`src/rtl/sync_fifo_ctrl_if.sv`:
```
// Stream and RAM-port bundle for sync_fifo_ctrl.
// The slave modport is the controller's view; master is the surrounding environment.
interface sync_fifo_ctrl_if #(
    parameter int DWIDTH = 64,
    parameter int DEPTH  = 16
);
    localparam int AW = $clog2(DEPTH);
    localparam int CW = $clog2(DEPTH + 1);

    logic [DWIDTH-1:0] s_data;
    logic              s_valid;
    logic              s_ready;
    logic [DWIDTH-1:0] m_data;
    logic              m_valid;
    logic              m_ready;
    logic [CW-1:0]     count;
    logic              prog_full;
    logic              ram_wr_en;
    logic [AW-1:0]     ram_wr_addr;
    logic [DWIDTH-1:0] ram_wr_data;
    logic [AW-1:0]     ram_rd_addr;
    logic [DWIDTH-1:0] ram_rd_data;

    modport slave (
        input  s_data, s_valid, m_ready, ram_rd_data,
        output s_ready, m_data, m_valid, count, prog_full,
               ram_wr_en, ram_wr_addr, ram_wr_data, ram_rd_addr
    );

    modport master (
        output s_data, s_valid, m_ready, ram_rd_data,
        input  s_ready, m_data, m_valid, count, prog_full,
               ram_wr_en, ram_wr_addr, ram_wr_data, ram_rd_addr
    );
endinterface

```
`src/rtl/sync_fifo_ctrl.sv`:
```
// Single-clock FIFO controller around an external dual-port RAM with an async read port.
// A one-word output register gives first-word-fall-through with registered m_data.
module sync_fifo_ctrl #(
    parameter int DWIDTH           = 64,
    parameter int DEPTH            = 16,
    parameter int PROG_FULL_THRESH = 12
) (
    input logic           clk,
    input logic           rst,
    sync_fifo_ctrl_if.slave bus
);
    localparam int AW = $clog2(DEPTH);
    localparam int CW = $clog2(DEPTH + 1);
    localparam logic [CW-1:0] FULL_COUNT = CW'(DEPTH);
    localparam logic [CW-1:0] PF_COUNT   = CW'(PROG_FULL_THRESH);

    logic [AW:0]       wr_ptr;
    logic [AW:0]       rd_ptr;
    logic [AW:0]       ram_entries;
    logic [CW-1:0]     count_q;
    logic [CW-1:0]     count_next;
    logic              m_valid_q;
    logic [DWIDTH-1:0] m_data_q;
    logic              prog_full_q;
    logic              s_ready_c;
    logic              wr_fire;
    logic              rd_fire;
    logic              load;

    always_comb begin
        ram_entries = wr_ptr - rd_ptr;
        s_ready_c   = (count_q < FULL_COUNT) && !rst;
        wr_fire     = bus.s_valid && s_ready_c;
        rd_fire     = m_valid_q && bus.m_ready;
        // The output register refills whenever it is empty or being drained this cycle.
        load        = (ram_entries != '0) && (!m_valid_q || bus.m_ready);
        count_next  = count_q;
        case ({wr_fire, rd_fire})
            2'b10:   count_next = count_q + CW'(1);
            2'b01:   count_next = count_q - CW'(1);
            default: count_next = count_q;
        endcase
    end

    always_ff @(posedge clk) begin
        if (rst) begin
            wr_ptr      <= '0;
            rd_ptr      <= '0;
            count_q     <= '0;
            m_valid_q   <= 1'b0;
            m_data_q    <= '0;
            prog_full_q <= 1'b0;
        end else begin
            if (wr_fire) begin
                wr_ptr <= wr_ptr + (AW+1)'(1);
            end
            if (load) begin
                m_data_q  <= bus.ram_rd_data;
                m_valid_q <= 1'b1;
                rd_ptr    <= rd_ptr + (AW+1)'(1);
            end else if (rd_fire) begin
                m_valid_q <= 1'b0;
            end
            count_q     <= count_next;
            // Evaluated on the next count so the flag lines up with count itself.
            prog_full_q <= (count_next >= PF_COUNT);
        end
    end

    assign bus.s_ready     = s_ready_c;
    assign bus.m_data      = m_data_q;
    assign bus.m_valid     = m_valid_q;
    assign bus.count       = count_q;
    assign bus.prog_full   = prog_full_q;
    assign bus.ram_wr_en   = wr_fire;
    assign bus.ram_wr_addr = wr_ptr[AW-1:0];
    assign bus.ram_wr_data = bus.s_data;
    assign bus.ram_rd_addr = rd_ptr[AW-1:0];
endmodule

```
`src/flat_wrapper.sv`:
```
// flat-port wrapper written by rule: the top's interface ports become plain ports
module sync_fifo_ctrl_flat 
#(
    parameter int DWIDTH           = 64,
    parameter int DEPTH            = 16,
    parameter int PROG_FULL_THRESH = 12
)
  (clk, rst, bus_s_data, bus_s_valid, bus_m_ready, bus_ram_rd_data, bus_s_ready, bus_m_data, bus_m_valid, bus_count, bus_prog_full, bus_ram_wr_en, bus_ram_wr_addr, bus_ram_wr_data, bus_ram_rd_addr);
  sync_fifo_ctrl_if #(.DWIDTH(DWIDTH), .DEPTH(DEPTH)) bus_i ();
  input logic clk;
  input logic rst;
  input wire logic [$bits(bus_i.s_data)-1:0] bus_s_data;
  input wire logic [$bits(bus_i.s_valid)-1:0] bus_s_valid;
  input wire logic [$bits(bus_i.m_ready)-1:0] bus_m_ready;
  input wire logic [$bits(bus_i.ram_rd_data)-1:0] bus_ram_rd_data;
  output wire logic [$bits(bus_i.s_ready)-1:0] bus_s_ready;
  output wire logic [$bits(bus_i.m_data)-1:0] bus_m_data;
  output wire logic [$bits(bus_i.m_valid)-1:0] bus_m_valid;
  output wire logic [$bits(bus_i.count)-1:0] bus_count;
  output wire logic [$bits(bus_i.prog_full)-1:0] bus_prog_full;
  output wire logic [$bits(bus_i.ram_wr_en)-1:0] bus_ram_wr_en;
  output wire logic [$bits(bus_i.ram_wr_addr)-1:0] bus_ram_wr_addr;
  output wire logic [$bits(bus_i.ram_wr_data)-1:0] bus_ram_wr_data;
  output wire logic [$bits(bus_i.ram_rd_addr)-1:0] bus_ram_rd_addr;
  assign bus_i.s_data = bus_s_data;
  assign bus_i.s_valid = bus_s_valid;
  assign bus_i.m_ready = bus_m_ready;
  assign bus_i.ram_rd_data = bus_ram_rd_data;
  assign bus_s_ready = bus_i.s_ready;
  assign bus_m_data = bus_i.m_data;
  assign bus_m_valid = bus_i.m_valid;
  assign bus_count = bus_i.count;
  assign bus_prog_full = bus_i.prog_full;
  assign bus_ram_wr_en = bus_i.ram_wr_en;
  assign bus_ram_wr_addr = bus_i.ram_wr_addr;
  assign bus_ram_wr_data = bus_i.ram_wr_data;
  assign bus_ram_rd_addr = bus_i.ram_rd_addr;
  sync_fifo_ctrl #(.DWIDTH(DWIDTH), .DEPTH(DEPTH), .PROG_FULL_THRESH(PROG_FULL_THRESH)) u_core (.clk(clk), .rst(rst), .bus(bus_i));
endmodule
```
`config.mk`:
```
export PLATFORM = ihp-sg13g2
export DESIGN_NAME = sync_fifo_ctrl_flat
export DESIGN_NICKNAME = d
export VERILOG_FILES = /design/src/rtl/sync_fifo_ctrl_if.sv /design/src/rtl/sync_fifo_ctrl.sv /design/src/flat_wrapper.sv
export SDC_FILE = /design/constraint.sdc
export NUM_CORES = 1
export LEC_CHECK = 0
export CAP_MARGIN = 20
export CORE_UTILIZATION = 62
export DETAILED_ROUTE_END_ITERATION = 6
export DONT_BUFFER_PORTS = 1
export GPL_TIMING_DRIVEN = 0
export PLACE_DENSITY = 0.89
export REMOVE_ABC_BUFFERS = 1
export SYNTH_ARGS = -nofsm -noshare
export SYNTH_HDL_FRONTEND = slang
export SYNTH_SLANG_ARGS = --single-unit
export TNS_END_PERCENT = 30
```
`constraint.sdc`:
```
create_clock -name clk -period 1.32 [get_ports clk]
set_input_delay 0.264 -clock clk [delete_from_list [all_inputs] [get_ports clk]]
set_output_delay 0.264 -clock clk [all_outputs]
set_load 0.02 [all_outputs]
```
== Word-level counts from Yosys, hierarchy flattened ==
Index checks and enable logic that the tools add are counted.

* Logic and storage cells: 27
* Memory bits (read-only): 0
* Output and inout port bits: 145
* Flip-flop bits (word level): 81
* RAM bits: 0
* Bits of input ports: 132
* Latch bits: 0
* Memories kept: 0

* $add $sub $neg: 5
* Shifts and indexed selects: 0
* Eq/ne operators: 2
* Bitwise operators: 0
* Divide/modulo/power cells: 0
* Multiplexer cells: 3
* Reduce and logical (&&, ||, !) cells: 9
* Multipliers: 0
* $lt $le $gt $ge: 2

{| class="wikitable"
|+ Operators by type and width
! kind !! number
|-
| $add 5x1->5 const B || 3
|-
| $pmux 5 s2 || 1
|-
| $ge 5x4->1 const B || 1
|-
| $lt 5x5->1 const B || 1
|-
| $reduce_bool 5->1 || 1
|-
| $sub 5x1->5 const B || 1
|-
| $sub 5x5->5 || 1
|-
| $logic_and 1x1->1 || 4
|-
| $eq 2x1->1 const B || 1
|-
| $eq 2x2->1 const B || 1
|-
| $logic_not 1->1 || 2
|-
| $mux 1 || 2
|-
| $reduce_bool 2->1 || 1
|-
| $logic_or 1x1->1 || 1
|}

== Logic depth before layout (Yosys ltp) ==
Gate-level depths: netlist of run 1.

* Word-level depth: 6
* Gate-level depth with buffers: 8
* Gate-level depth less buffers: 5

== Worst setup path after synthesis of run 1 ==
No wires, ideal clock.

* Path kind: reg2reg
* Start: register u_core.rd_ptr[0]
* End: register u_core.rd_ptr[4]
* Period minus slack after synthesis: 1076 ps
* Setup time: 122 ps
* Cell stages (with the launch flop): 8
* Slack: 244 ps
* Path buffers: 2
* Data required time: 1198 ps
* Data arrival time: 955 ps
* Cells stage by stage: dfrbpq_1 -> xor2_1 -> nor2_2 -> a21o_1 -> buf_8 -> buf_16 -> nor3_2 -> mux2_1

* Cells in the longest elaborated chain, start to end: 3
* Elaborated cells on any way between the ends: 4
* Those cells by class: 2 x add/sub; 2 x reduce/logical

{| class="wikitable"
|+ RTL lines
! item !! line !! text
|-
| start, declared || sync_fifo_ctrl.sv:18 || <nowiki>logic [AW:0] rd_ptr;</nowiki>
|-
| start signal, assigned || sync_fifo_ctrl.sv:60 || <nowiki>rd_ptr <= rd_ptr + (AW+1)'(1);</nowiki>
|-
| $sub 5x5->5 || sync_fifo_ctrl.sv:31 || <nowiki>ram_entries = wr_ptr - rd_ptr;</nowiki>
|-
| $reduce_bool 5->1 || sync_fifo_ctrl.sv:36 || <nowiki>load = (ram_entries != '0) && (!m_valid_q || bus.m_ready);</nowiki>
|-
| $logic_and 1x1->1 || sync_fifo_ctrl.sv:36 ||
|}

Parallel ways exist; a longest one is shown, timed or not.
A chain may end at the register's enable or synchronous reset.

== Final worst setup path of run 1 ==
* Start: register u_core.count_q[4] (netlist: u_core.bus.count[4])
* End: output bus_ram_wr_en

* Cells in the longest elaborated chain, start to end: 3

{| class="wikitable"
|+ RTL lines
! item !! line !! text
|-
| start, declared || sync_fifo_ctrl.sv:20 || <nowiki>logic [CW-1:0] count_q;</nowiki>
|-
| start signal, assigned || sync_fifo_ctrl.sv:64 || <nowiki>count_q <= count_next;</nowiki>
|-
| $lt 5x5->1 || sync_fifo_ctrl.sv:32 || <nowiki>s_ready_c = (count_q < FULL_COUNT) && !rst;</nowiki>
|-
| $logic_and 1x1->1 || sync_fifo_ctrl.sv:32 ||
|-
| named net bus_s_ready || flat_wrapper.sv:16 || <nowiki>output wire logic [$bits(bus_i.s_ready)-1:0] bus_s_ready;</nowiki>
|-
| $logic_and 1x1->1 || sync_fifo_ctrl.sv:33 || <nowiki>wr_fire = bus.s_valid && s_ready_c;</nowiki>
|-
| end, declared || flat_wrapper.sv:21 || <nowiki>output wire logic [$bits(bus_i.ram_wr_en)-1:0] bus_ram_wr_en;</nowiki>
|}

The timed path passes the listed nets, and every way through them passes these cells.

==> Implementation_results.wiki, run 1 <==
{| class="wikitable"
! Metric !! Value
|-
| Count of standard-cell rows || 28
|-
| Internal power || 6.43 mW
|-
| Number of nets in the finished design || 613
|-
| Failing checks || max-fanout violations
|-
| Worst setup path class || register to primary output
|-
| Number of buffer and inverter instances along the worst setup path || 0
|-
| Count of buffers inserted at the top-level ports || 0
|-
| Clock tree root driver cell || sg13g2_buf_4
|-
| Num CTS Buffers || 17
|-
| Worst hold path startpoint || rst
|-
| Achievable clock frequency || 0.770 GHz
|-
| Cells along the critical path || nor2_2 > and2_2
|-
| Leakage component of the power || 260 nW
|-
| Ranking of synthesized cells by area || sg13g2_dfrbpq_1 (53%), sg13g2_nand2_1 (11%), sg13g2_buf_1 (8.2%)
|-
| Setup Viol. Count Final || 0
|-
| Vertical die dimension || 145 um
|-
| Setup TNS || 0 ns
|-
| Warnings from Yosys || 1
|-
| Slew Limit Headroom || 78.5%
|-
| Vias after detailed routing || 2949
|-
| Hold Vio Cnt, Final || 0
|-
| Max Fanout on Critical Path || 6
|-
| Syn_area_per_cell || 16.5 um2
|-
| Synth-to-Final Area Change || 9.88%
|-
| Clock tree from TritonCTS || done
|-
| Worst R2R Start || u_core.rd_ptr[3]$_SDFFE_PP0P_
|-
| Largest area contributor in the netlist || sg13g2_dfrbpq_1
|-
| Clock skew || 0.00431 ns
|-
| Number of levels the H-tree was split into || 4
|-
| Sequential element share of the synthesized area || 53.4%
|-
| Maximum count of clock buffers along a single path || 2
|-
| Part of the cycle the worst path needs || 98.3%
|-
| Average wire per cell in the routed design || 37.1 um
|-
| Tap Cells || 0
|-
| Count of antenna diodes in the layout || 0
|-
| PwrDens || 1110 nW/um2
|-
| Fin area || 8170 um2
|-
| DPL Wire Length || 14400 um
|-
| Max cap viols || 0
|-
| Detailed Routing Iterations Pass 1 || 4
|-
| Switching share of total power || 29.1%
|-
| Placed standard-cell area || 7270 um2
|-
| GP Congestion || 0.574
|-
| Die extent in x || 145 um
|-
| Finished Layout Cells || 494
|-
| Fraction of power consumed by sequential logic || 56.5%
|-
| Critical path endpoint category || primary output
|-
| Fraction of power consumed by combinational cells || 25.8%
|-
| Worst slew pin tran || 0.539 ns
|-
| Hold Crit Depth || 1
|-
| Total grt overflow || 0
|-
| WP data required || 1.06 ns
|-
| Kind of start point of the critical path || register
|-
| Fillcell total || 525
|-
| Worst vdd rail ir drop || 14.9 mV
|-
| Number of pins with negative max-slew slack in the final report || 0
|-
| Placed Instances || 456
|-
| R2R depth || 9
|-
| Number of antenna violations at the first check in global routing || 0
|-
| Sw power || 2.64 mW
|-
| Area share of the largest cell type after synthesis || 53.4%
|-
| Skew-Pair Late Insertion Delay || 0.33 ns
|-
| Number of global-route vias before repair || 3054
|-
| Cell class contributing the biggest share of worst-path delay || simple AND/OR/NAND/NOR gates
|-
| Worst setup slack for register-to-register paths || 0.03 ns
|-
| I/O pins || 277
|-
| DRC Markers || 0
|-
| Core Region || 11500 um2
|-
| Antenna viol nets, final || 0
|-
| Register bit count reported by yosys || 81
|-
| Pin count of the biggest net entering global routing || 80
|-
| CTS sink cnt || 81
|-
| Main flop type after synthesis || sg13g2_dfrbpq_1
|-
| Library cell contributing the largest single delay on the critical path || sg13g2_and2_2
|-
| Post-Place Worst Slack || -0.547 ns
|-
| Share of final-layout standard cells stronger than drive strength 1 || 20.9%
|-
| Final worst-path setup slack || 0.0220 ns
|-
| Vias per cell || 5.97
|-
| Distinct cell type count of the synthesized netlist || 29
|-
| Path class of the lowest-slack min-delay path || primary input to register
|-
| Mapped Area || 7440 um2
|-
| Clk pin slew, worst setup/hold paths || 0.04 ns
|-
| Total Die Area || 20900 um2
|-
| GRT Total Usage || 11.3%
|-
| Critical path's largest stage delay || 0.25 ns
|-
| Final core occ || 70.9%
|-
| Reg2reg end || u_core.bus.m_data[63]$_SDFFE_PP0P_
|-
| Number of DRC markers after the initial detailed-route iteration || 131
|-
| Pins over their fanout limit || 3
|-
| Syn Inst Count || 451
|-
| Unrepaired setup endpoints after global routing || yes
|-
| Result of the run || finished with violations
|-
| Wire length of the first global-routing pass || 24800 um
|-
| Data arrival time of the critical path || 1.03 ns
|-
| Min Tclk post-route || 1.30 ns
|-
| Initial cell density of the core || 64.5%
|-
| Post-Route WL || 18300 um
|-
| Clock network fraction of total power || 17.7%
|-
| Endpoint with the worst hold slack || u_core.bus.m_data[59]$_SDFFE_PP0P_
|}
kinds of logic after synthesis:
kind of cell / count (synthesis) / synth area share [%]
compound gates: 78 / 11.2
xor+xnor: 14 / 2.73
buf+inv: 101 / 12.5
flops: 81 / 53.4
mux: 4 / 0.976
other cells: 1 / 0.0976
simple gates: 172 / 19.1
state kept, by name (all words and copies together) (netlist names):
signal	cells
u_core.rd_ptr	5
u_core.bus.prog_full	1
u_core.bus.m_valid	1
u_core.wr_ptr	5
u_core.bus.m_data	64
u_core.bus.count	5
repair_timing:
action                     in CTS  in global routing
setup buffers                   3                  2
setup endpoints to repair      67                 45
hold endpoints to repair        6                 20
resized for setup              45                 27
pin swaps                       5                 12
hold buffers                    1                  2
per-stage QoR:
stage	hold WS [ns]	power, mW
finish	0.000141	9.07
global route	0.0105	9.48
detailed placement	0.340	6.76
CTS	0.00350	8.73
floorplan	0.314	6.08
global placement	0.339	6.32
cell usage after synthesis (all sizes together) (2+ instances only):
library cell  count
mux2              4
inv               4
nor2b             6
nand2           134
nand3b            3
o21ai             2
and3              2
a21o              2
buf              97
nor3              4
a22oi             3
and2              4
xor2              8
nor2             14
nand4             2
dfrbpq           81
a21oi            71
xnor2             6
routing by layer:
layer | global-route usage, % | wire, um
Metal3 | 18.2 | 8340
Metal5 | 3.54 | 1510
Metal2 | 23.4 | 8190
Metal4 | 0 | 275
final cells by class:
type / count / area (um2) / share of cell area, %
Sequential cell: 81 / 3980 / 48.7
Multi-Input combinational cell: 268 / 2570 / 31.5
Tie cell: 81 / 588 / 7.19
Timing Repair Buffer: 28 / 533 / 6.53
Clock buffer: 17 / 392 / 4.80
Clock inverter: 15 / 81.6 / 0.999
Inverter: 4 / 21.8 / 0.266
worst max-delay path by stage:
stage,start,endpoint,cells after the start
2_1_floorplan,u_core.wr_ptr[3]$_SDFFE_PP0P_,u_core.rd_ptr[4]$_SDFFE_PP0P_,5
3_3_place_gp,u_core.wr_ptr[3]$_SDFFE_PP0P_,u_core.rd_ptr[4]$_SDFFE_PP0P_,5
3_5_place_dp,u_core.rd_ptr[3]$_SDFFE_PP0P_,u_core.bus.m_data[15]$_SDFFE_PP0P_,9
4_1_cts,u_core.rd_ptr[2]$_SDFFE_PP0P_,u_core.bus.m_data[15]$_SDFFE_PP0P_,9
5_1_grt,u_core.rd_ptr[0]$_SDFFE_PP0P_,u_core.bus.m_data[63]$_SDFFE_PP0P_,8
6_report,u_core.bus.count[4]$_SDFF_PP0_,bus_ram_wr_en,2
power groups by stage:
stage          Combinational, mW  Clock [mW]  Sequential, mW
2_1_floorplan               1.13           0            4.95
3_3_place_gp                1.27           0            5.05
3_5_place_dp                1.59           0            5.17
4_1_cts                     1.96        1.63            5.14
5_1_grt                     2.55        1.73            5.19
6_report                    2.34        1.61            5.12
layout by cell type (no fill, tap or decap), drive strengths merged:
cell type    instances
a21o                 2
a21oi               71
a22oi                3
and2                 4
and3                 2
and4                 1
buf                 42
dfrbpq              81
dlygate4sd3          3
inv                 19
mux2                 4
nand2              134
nand2b               1
nand3                1
nand3b               3
nand4                2
nor2                14
nor2b                6
nor3                 4
o21ai                2
tiehi               81
xnor2                6
xor2                 8
Note: power is estimated with default switching activity, not from simulation.
==> run 2, diff against run 1 <==
PLACE_DENSITY = not set   (was 0.89)
PLACE_DENSITY_LB_ADDON = 0.08   (was not set)
REMOVE_ABC_BUFFERS = not set   (was 1)
==> run 2 against run 1 <==
Against the previous run:
- the flow still finishes with violations (max-fanout violations)
- fmax up 2.9%
- sequential share of layout area down 4.3 points
- power up 3.1%
- critical path depth up 1
- critical endpoint unchanged
- cell count up 21%
- combinational power up 13%
- worst setup slack better by 0.037 ns
- routed wire length down 9.5%
- die area unchanged
- final area up 9.7%
- global-route usage down 0.86 points
==> Implementation_results.wiki, run 2 (synthesized netlist as in run 1, its figures left out) <==
{| class="wikitable"
! Metric !! Value
|-
| Fillcell total || 494
|-
| Critical path endpoint category || primary output
|-
| Wire length the detailed router placed on Metal2 || 8570 um
|-
| Failing checks || max-fanout violations
|-
| Detailed Routing Iterations Pass 1 || 4
|-
| Tap Cells || 0
|-
| Core Region || 11500 um2
|-
| WP data required || 1.06 ns
|-
| Metal3 routed WL || 7640 um
|-
| Post-route total power || 9.34 mW
|-
| Most common cell after layout, fill and taps aside || sg13g2_nand2_1
|-
| Result of the run || finished with violations
|-
| DRC Markers || 0
|-
| PwrDens || 1040 nW/um2
|-
| Worst slew pin tran || 0.253 ns
|-
| Flip-flop count of the largest register after layout || 64
|-
| Number of antenna violations at the first check in global routing || 0
|-
| Cts-stage hold buffer count || 0
|-
| Clock skew || 0.00535 ns
|-
| Initial cell density of the core || 64.5%
|-
| Average wire per cell in the routed design || 27.6 um
|-
| Maximum count of clock buffers along a single path || 2
|-
| Antenna viol nets, final || 0
|-
| Min Tclk post-route || 1.26 ns
|-
| Finished Layout Cells || 600
|-
| Metal4 WL post-DR || 351 um
|-
| Storage element area || 3990 um2
|-
| Synth-to-Final Area Change || 20.6%
|-
| Hold Vio Cnt, Final || 0
|-
| Skew-Pair Late Insertion Delay || 0.33 ns
|-
| Reg2reg end || u_core.bus.m_data[46]$_SDFFE_PP0P_
|-
| Pin count of the biggest net entering global routing || 17
|-
| Path class of the lowest-slack min-delay path || primary input to register
|-
| Unrepaired setup endpoints after global routing || yes
|-
| Setup TNS || 0 ns
|-
| GP Congestion || 0.737
|-
| Uppermost metal layer occupied by signal nets || Metal4
|-
| Total grt overflow || 0
|-
| Vertical die dimension || 145 um
|-
| Setup Viol. Count Final || 0
|-
| Count of antenna diodes in the layout || 0
|-
| Worst R2R Start || u_core.wr_ptr[3]$_SDFFE_PP0P_
|-
| Worst vdd rail ir drop || 18.2 mV
|-
| Max cap viols || 0
|-
| Total Die Area || 20900 um2
|-
| Vias after detailed routing || 3136
|-
| Commonest cells after routing, fill and taps aside || sg13g2_nand2_1 (114), sg13g2_buf_1 (108), sg13g2_tiehi (81), sg13g2_dfrbpq_1 (70), sg13g2_a21oi_1 (49)
|-
| Number of global-route vias before repair || 3206
|-
| Multi-input logic area || 2540 um2
|-
| Achievable clock frequency || 0.793 GHz
|-
| Slew Limit Headroom || 89.9%
|-
| Leakage component of the power || 217 nW
|-
| Clock tree root driver cell || sg13g2_buf_4
|-
| Worst setup slack for register-to-register paths || 0.07 ns
|-
| Endpoint with the worst hold slack || u_core.bus.m_data[35]$_SDFFE_PP0P_
|-
| Post-Route WL || 16600 um
|-
| Placed Instances || 554
|-
| Clk pin slew, worst setup/hold paths || 0.03 ns
|-
| CTS sink cnt || 81
|-
| Data arrival time of the critical path || 1.00 ns
|-
| Count of standard-cell rows || 28
|-
| Number of pins with negative max-slew slack in the final report || 0
|-
| Number of levels the H-tree was split into || 4
|-
| Fin area || 8970 um2
|-
| Number of DRC markers after the initial detailed-route iteration || 185
|-
| Placed standard-cell area || 8180 um2
|-
| Pins over their fanout limit || 1
|-
| Num CTS Buffers || 17
|-
| Kind of start point of the critical path || register
|-
| Die extent in x || 145 um
|-
| Number of nets in the finished design || 719
|-
| GRT Total Usage || 10.4%
|-
| Share of final-layout standard cells stronger than drive strength 1 || 16.8%
|-
| DPL Wire Length || 13800 um
|-
| Worst hold path startpoint || bus_ram_rd_data[35]
|-
| Count of buffers inserted at the top-level ports || 0
|-
| I/O pins || 277
|-
| R2R depth || 9
|-
| Wire length of the first global-routing pass || 24200 um
|-
| Clock tree from TritonCTS || done
|-
| Worst setup path class || register to primary output
|-
| Max Fanout on Critical Path || 6
|-
| Hold Crit Depth || 2
|-
| Vias per cell || 5.23
|-
| Part of the cycle the worst path needs || 95.5%
|}
run 2: worst max-delay path by stage:
stage | start | end | slack, ns | depth (start not counted)
2_1_floorplan | u_core.rd_ptr[0]$_SDFFE_PP0P_ | u_core.rd_ptr[4]$_SDFFE_PP0P_ | 0.24 | 7
3_3_place_gp | rst | u_core.bus.m_data[47]$_SDFFE_PP0P_ | 0.11 | 4
3_5_place_dp | u_core.rd_ptr[3]$_SDFFE_PP0P_ | u_core.bus.m_data[47]$_SDFFE_PP0P_ | -0.44 | 10
4_1_cts | u_core.wr_ptr[1]$_SDFFE_PP0P_ | u_core.bus.m_data[57]$_SDFFE_PP0P_ | 0.008 | 9
5_1_grt | u_core.wr_ptr[0]$_SDFFE_PP0P_ | u_core.bus.m_data[46]$_SDFFE_PP0P_ | -0.03 | 9
6_report | u_core.bus.count[4]$_SDFF_PP0_ | bus_ram_wr_en | 0.06 | 3
run 2: critical path: stages (launching register included):
cell	delay (ns)
sg13g2_dfrbpq_2	0.22
sg13g2_nor2_2	0.20
sg13g2_and2_1	0.15
sg13g2_buf_8	0.09
run 2: per-layer routing:
metal   GRT usage [%]  up-vias
Metal5              0        -
Metal3           16.8       59
Metal4              0        0
Metal2           25.8     1426
Metal1              -     1651
run 2: repair_timing:
action                     in CTS  in global routing
pin swaps                       3                 19
cloned                          0                  0
resized for setup              20                 19
setup buffers                   1                 13
setup endpoints to repair      36                 49
run 2: layout make-up:
class	instances	share of cell area, %
Clock inverter	15	0.910
Sequential cell	81	44.5
Buffer	97	10.3
Clock buffer	17	4.37
Timing Repair Buffer	37	4.88
Multi-Input combinational cell	268	28.3
Tie cell	81	6.55
Inverter	4	0.243
run 2: where the power goes:
| group | internal [mW] | total [mW] | switching (mW) |
|---|---|---|---|
| sequential | 4.31 | 5.08 | 0.768 |
| clock | 0.947 | 1.61 | 0.664 |
| combinational | 1.39 | 2.65 | 1.26 |
run 2: stage by stage:
stage	util, %	setup WS (ns)	hold WS, ns
final	77.8	0.0588	0.0393
after global placement	69.5	0.107	0.333
after detailed placement	71.0	-0.435	0.348
after floorplan	-	0.244	0.318
after global routing	77.8	-0.0283	0.0119
after CTS	75.8	0.00830	0.0275
==> run 3, diff against run 2 <==
CELL_PAD_IN_SITES_DETAIL_PLACEMENT = 1   (was not set)
CELL_PAD_IN_SITES_GLOBAL_PLACEMENT = 2   (was not set)
CORE_UTILIZATION = 36   (was 62)
CTS_CLUSTER_DIAMETER = 120   (was not set)
==> run 3 against run 2 <==
Against the previous run:
- the run still ends with max-fanout violations unresolved
- core utilization fell by 31 points
- worst setup slack got worse by 0.029 ns
- non-clock buffer count rose by 9
- die area rose by 53%
- via count fell by 2.4%
- worst hold slack improved by 0.033 ns
- first-iteration DRC count fell by 54%
- sequential share of layout area fell by 2.2 points
==> Implementation_results.wiki, run 3 (synthesized netlist as in run 1, its figures left out) <==
{| class="wikitable"
! Metric !! Value
|-
| Worst vdd rail ir drop || 31.6 mV
|-
| Pins over their fanout limit || 1
|-
| Detailed Routing Iterations Pass 1 || 4
|-
| Vertical die dimension || 179 um
|-
| Number of antenna violations at the first check in global routing || 0
|-
| Total grt overflow || 0
|-
| Path class of the lowest-slack min-delay path || primary input to register
|-
| Vias after detailed routing || 3060
|-
| Worst Hold Margin || 0.0719 ns
|-
| Number of nets in the finished design || 728
|-
| Worst setup path class || register to register
|-
| Achievable clock frequency || 0.775 GHz
|-
| I/O pins || 277
|-
| Worst hold path startpoint || bus_ram_rd_data[7]
|-
| Setup TNS || 0 ns
|-
| Clock tree root driver cell || sg13g2_buf_8
|-
| Failing checks || max-fanout violations
|-
| Fin area || 9430 um2
|-
| Count of buffers inserted at the top-level ports || 0
|-
| Cts-stage hold buffer count || 0
|-
| GRT Total Usage || 7.68%
|-
| WP data required || 1.50 ns
|-
| Post-Route WL || 19400 um
|-
| Maximum count of clock buffers along a single path || 2
|-
| Slew Limit Headroom || 91.0%
|-
| Average wire per cell in the routed design || 31.8 um
|-
| Pin count of the biggest net entering global routing || 17
|-
| Skew-Pair Late Insertion Delay || 0.30 ns
|-
| Placed standard-cell area || 8180 um2
|-
| DRC Markers || 0
|-
| Clock tree from TritonCTS || done
|-
| Post-Place Worst Slack || -0.472 ns
|-
| Initial cell density of the core || 37.2%
|-
| Result of the run || finished with violations
|-
| Clock skew || 0.00670 ns
|-
| Metal4 WL post-DR || 43 um
|-
| Count of antenna diodes in the layout || 0
|-
| PwrDens || 1130 nW/um2
|-
| CTS sink cnt || 81
|-
| Crit. Startpoint || u_core.rd_ptr[1]$_SDFFE_PP0P_
|-
| GP Congestion || 0.579
|-
| Worst R2R Start || u_core.rd_ptr[1]$_SDFFE_PP0P_
|-
| Critical path's largest stage delay || 0.20 ns
|-
| Most frequent cell on the critical path || sg13g2_buf_1
|-
| Wire length of the first global-routing pass || 26600 um
|-
| Worst slew pin tran || 0.226 ns
|-
| Cells along the critical path || xor2_1 > nor2_2 > buf_1 > buf_1 > buf_1 > buf_1 > buf_1 > buf_1 > buf_1 > buf_1 > nand3b_1 > nor2b_1
|-
| Wire length the detailed router placed on Metal2 || 10900 um
|-
| Unrepaired setup endpoints after global routing || yes
|-
| Die extent in x || 179 um
|-
| Tap Cells || 0
|-
| Number of levels the H-tree was split into || 4
|-
| Synth-to-Final Area Change || 26.8%
|-
| Num CTS Buffers || 17
|-
| Commonest cells after routing, fill and taps aside || sg13g2_nand2_1 (113), sg13g2_buf_1 (112), sg13g2_tiehi (81), sg13g2_dfrbpq_1 (72), sg13g2_a21oi_1 (50)
|-
| Count of standard-cell rows || 37
|-
| Most common cell after layout, fill and taps aside || sg13g2_nand2_1
|-
| Kind of start point of the critical path || register
|-
| Metal3 routed WL || 8450 um
|-
| Number of global-route vias before repair || 3334
|-
| Share of final-layout standard cells stronger than drive strength 1 || 17.2%
|-
| Leakage component of the power || 663 nW
|-
| Flip-flop count of the largest register after layout || 64
|-
| Data arrival time of the critical path || 1.47 ns
|-
| Part of the cycle the worst path needs || 97.8%
|-
| Fillcell total || 1380
|-
| Max cap viols || 0
|-
| Total Die Area || 31900 um2
|-
| Multi-input logic area || 2540 um2
|-
| Max Fanout on Critical Path || 6
|-
| Clk pin slew, worst setup/hold paths || 0.03 ns
|-
| Vias per cell || 5.02
|-
| DPL Wire Length || 16000 um
|-
| Antenna viol nets, final || 0
|-
| Number of DRC markers after the initial detailed-route iteration || 85
|-
| Min Tclk post-route || 1.29 ns
|-
| Storage element area || 3980 um2
|-
| Setup Viol. Count Final || 0
|-
| Core Region || 20000 um2
|-
| Critical path endpoint category || register
|-
| Number of pins with negative max-slew slack in the final report || 0
|-
| Hold Vio Cnt, Final || 0
|-
| Library cell contributing the largest single delay on the critical path || sg13g2_dfrbpq_2
|-
| Final worst-path setup slack || 0.0294 ns
|}
-- run 3: cell types whose count changed in the layout (fill, tap and decap cells not counted), moves of 2 or more --
cell and change:
sg13g2_buf_16 +16, sg13g2_buf_8 -13, sg13g2_buf_1 +4, sg13g2_buf_2 +3
sg13g2_dfrbpq_1 +2, sg13g2_dfrbpq_2 -2
-- run 3: path summary, 6_finish.rpt --
path,to,slack (ns),depth (start not counted)
setup reg to reg,u_core.bus.m_valid$_SDFFE_PP0P_,0.03,12
hold / removal,u_core.bus.m_data[7]$_SDFFE_PP0P_,0.07,2
hold reg to reg,u_core.rd_ptr[1]$_SDFFE_PP0P_,0.34,2
setup / recovery,u_core.bus.m_valid$_SDFFE_PP0P_,0.03,12
-- run 3: metrics by stage --
stage	std cells	utilization, %	power, mW
2_1_floorplan	531	-	6.72
3_3_place_gp	531	40.1	7.27
3_5_place_dp	554	40.9	7.46
4_1_cts	588	45.5	10.3
5_1_grt	609	47.1	11.1
6_report	609	47.1	10.6
-- run 3: per-layer routing --
layer   global-route usage [%]  part of all wire, %  vias up
Metal3                    11.9                   44       11
Metal4                       0                 0.22        2
Metal5                       0                0.077        -
Metal1                       -                    -     1677
Metal2                    19.6                   56     1370
-- run 3: cell type report --
class | count | share of cell area [%]
sequential | 81 | 42.3
multi-input combinational | 268 | 26.9
buffer | 97 | 10.1
clock buffer | 17 | 7.95
tie | 81 | 6.24
timing repair buffer | 46 | 5.43
clock inverter | 15 | 0.866
inverter | 4 | 0.231
-- run 3: power by group --
part / total [mW] / switching [mW] / internal [mW]
registers: 5.10 / 0.779 / 4.32
clock network: 2.70 / 0.857 / 1.85
logic: 2.81 / 1.33 / 1.48
-- run 3: worst max-delay path: cells and delay by family, from the launching register on --
family | cells | cell delay, ns
buffers and inverters | 8 | 0.57
AND/OR/NAND/NOR | 3 | 0.29
flip-flops | 1 | 0.20
XOR/XNOR | 1 | 0.12
-- run 3: repair_timing --
| action | in CTS | in global routing |
|---|---|---|
| gates resized for setup | 21 | 26 |
| setup endpoints to repair | 39 | 62 |
| pin swaps | 4 | 5 |
| setup buffers | 2 | 21 |
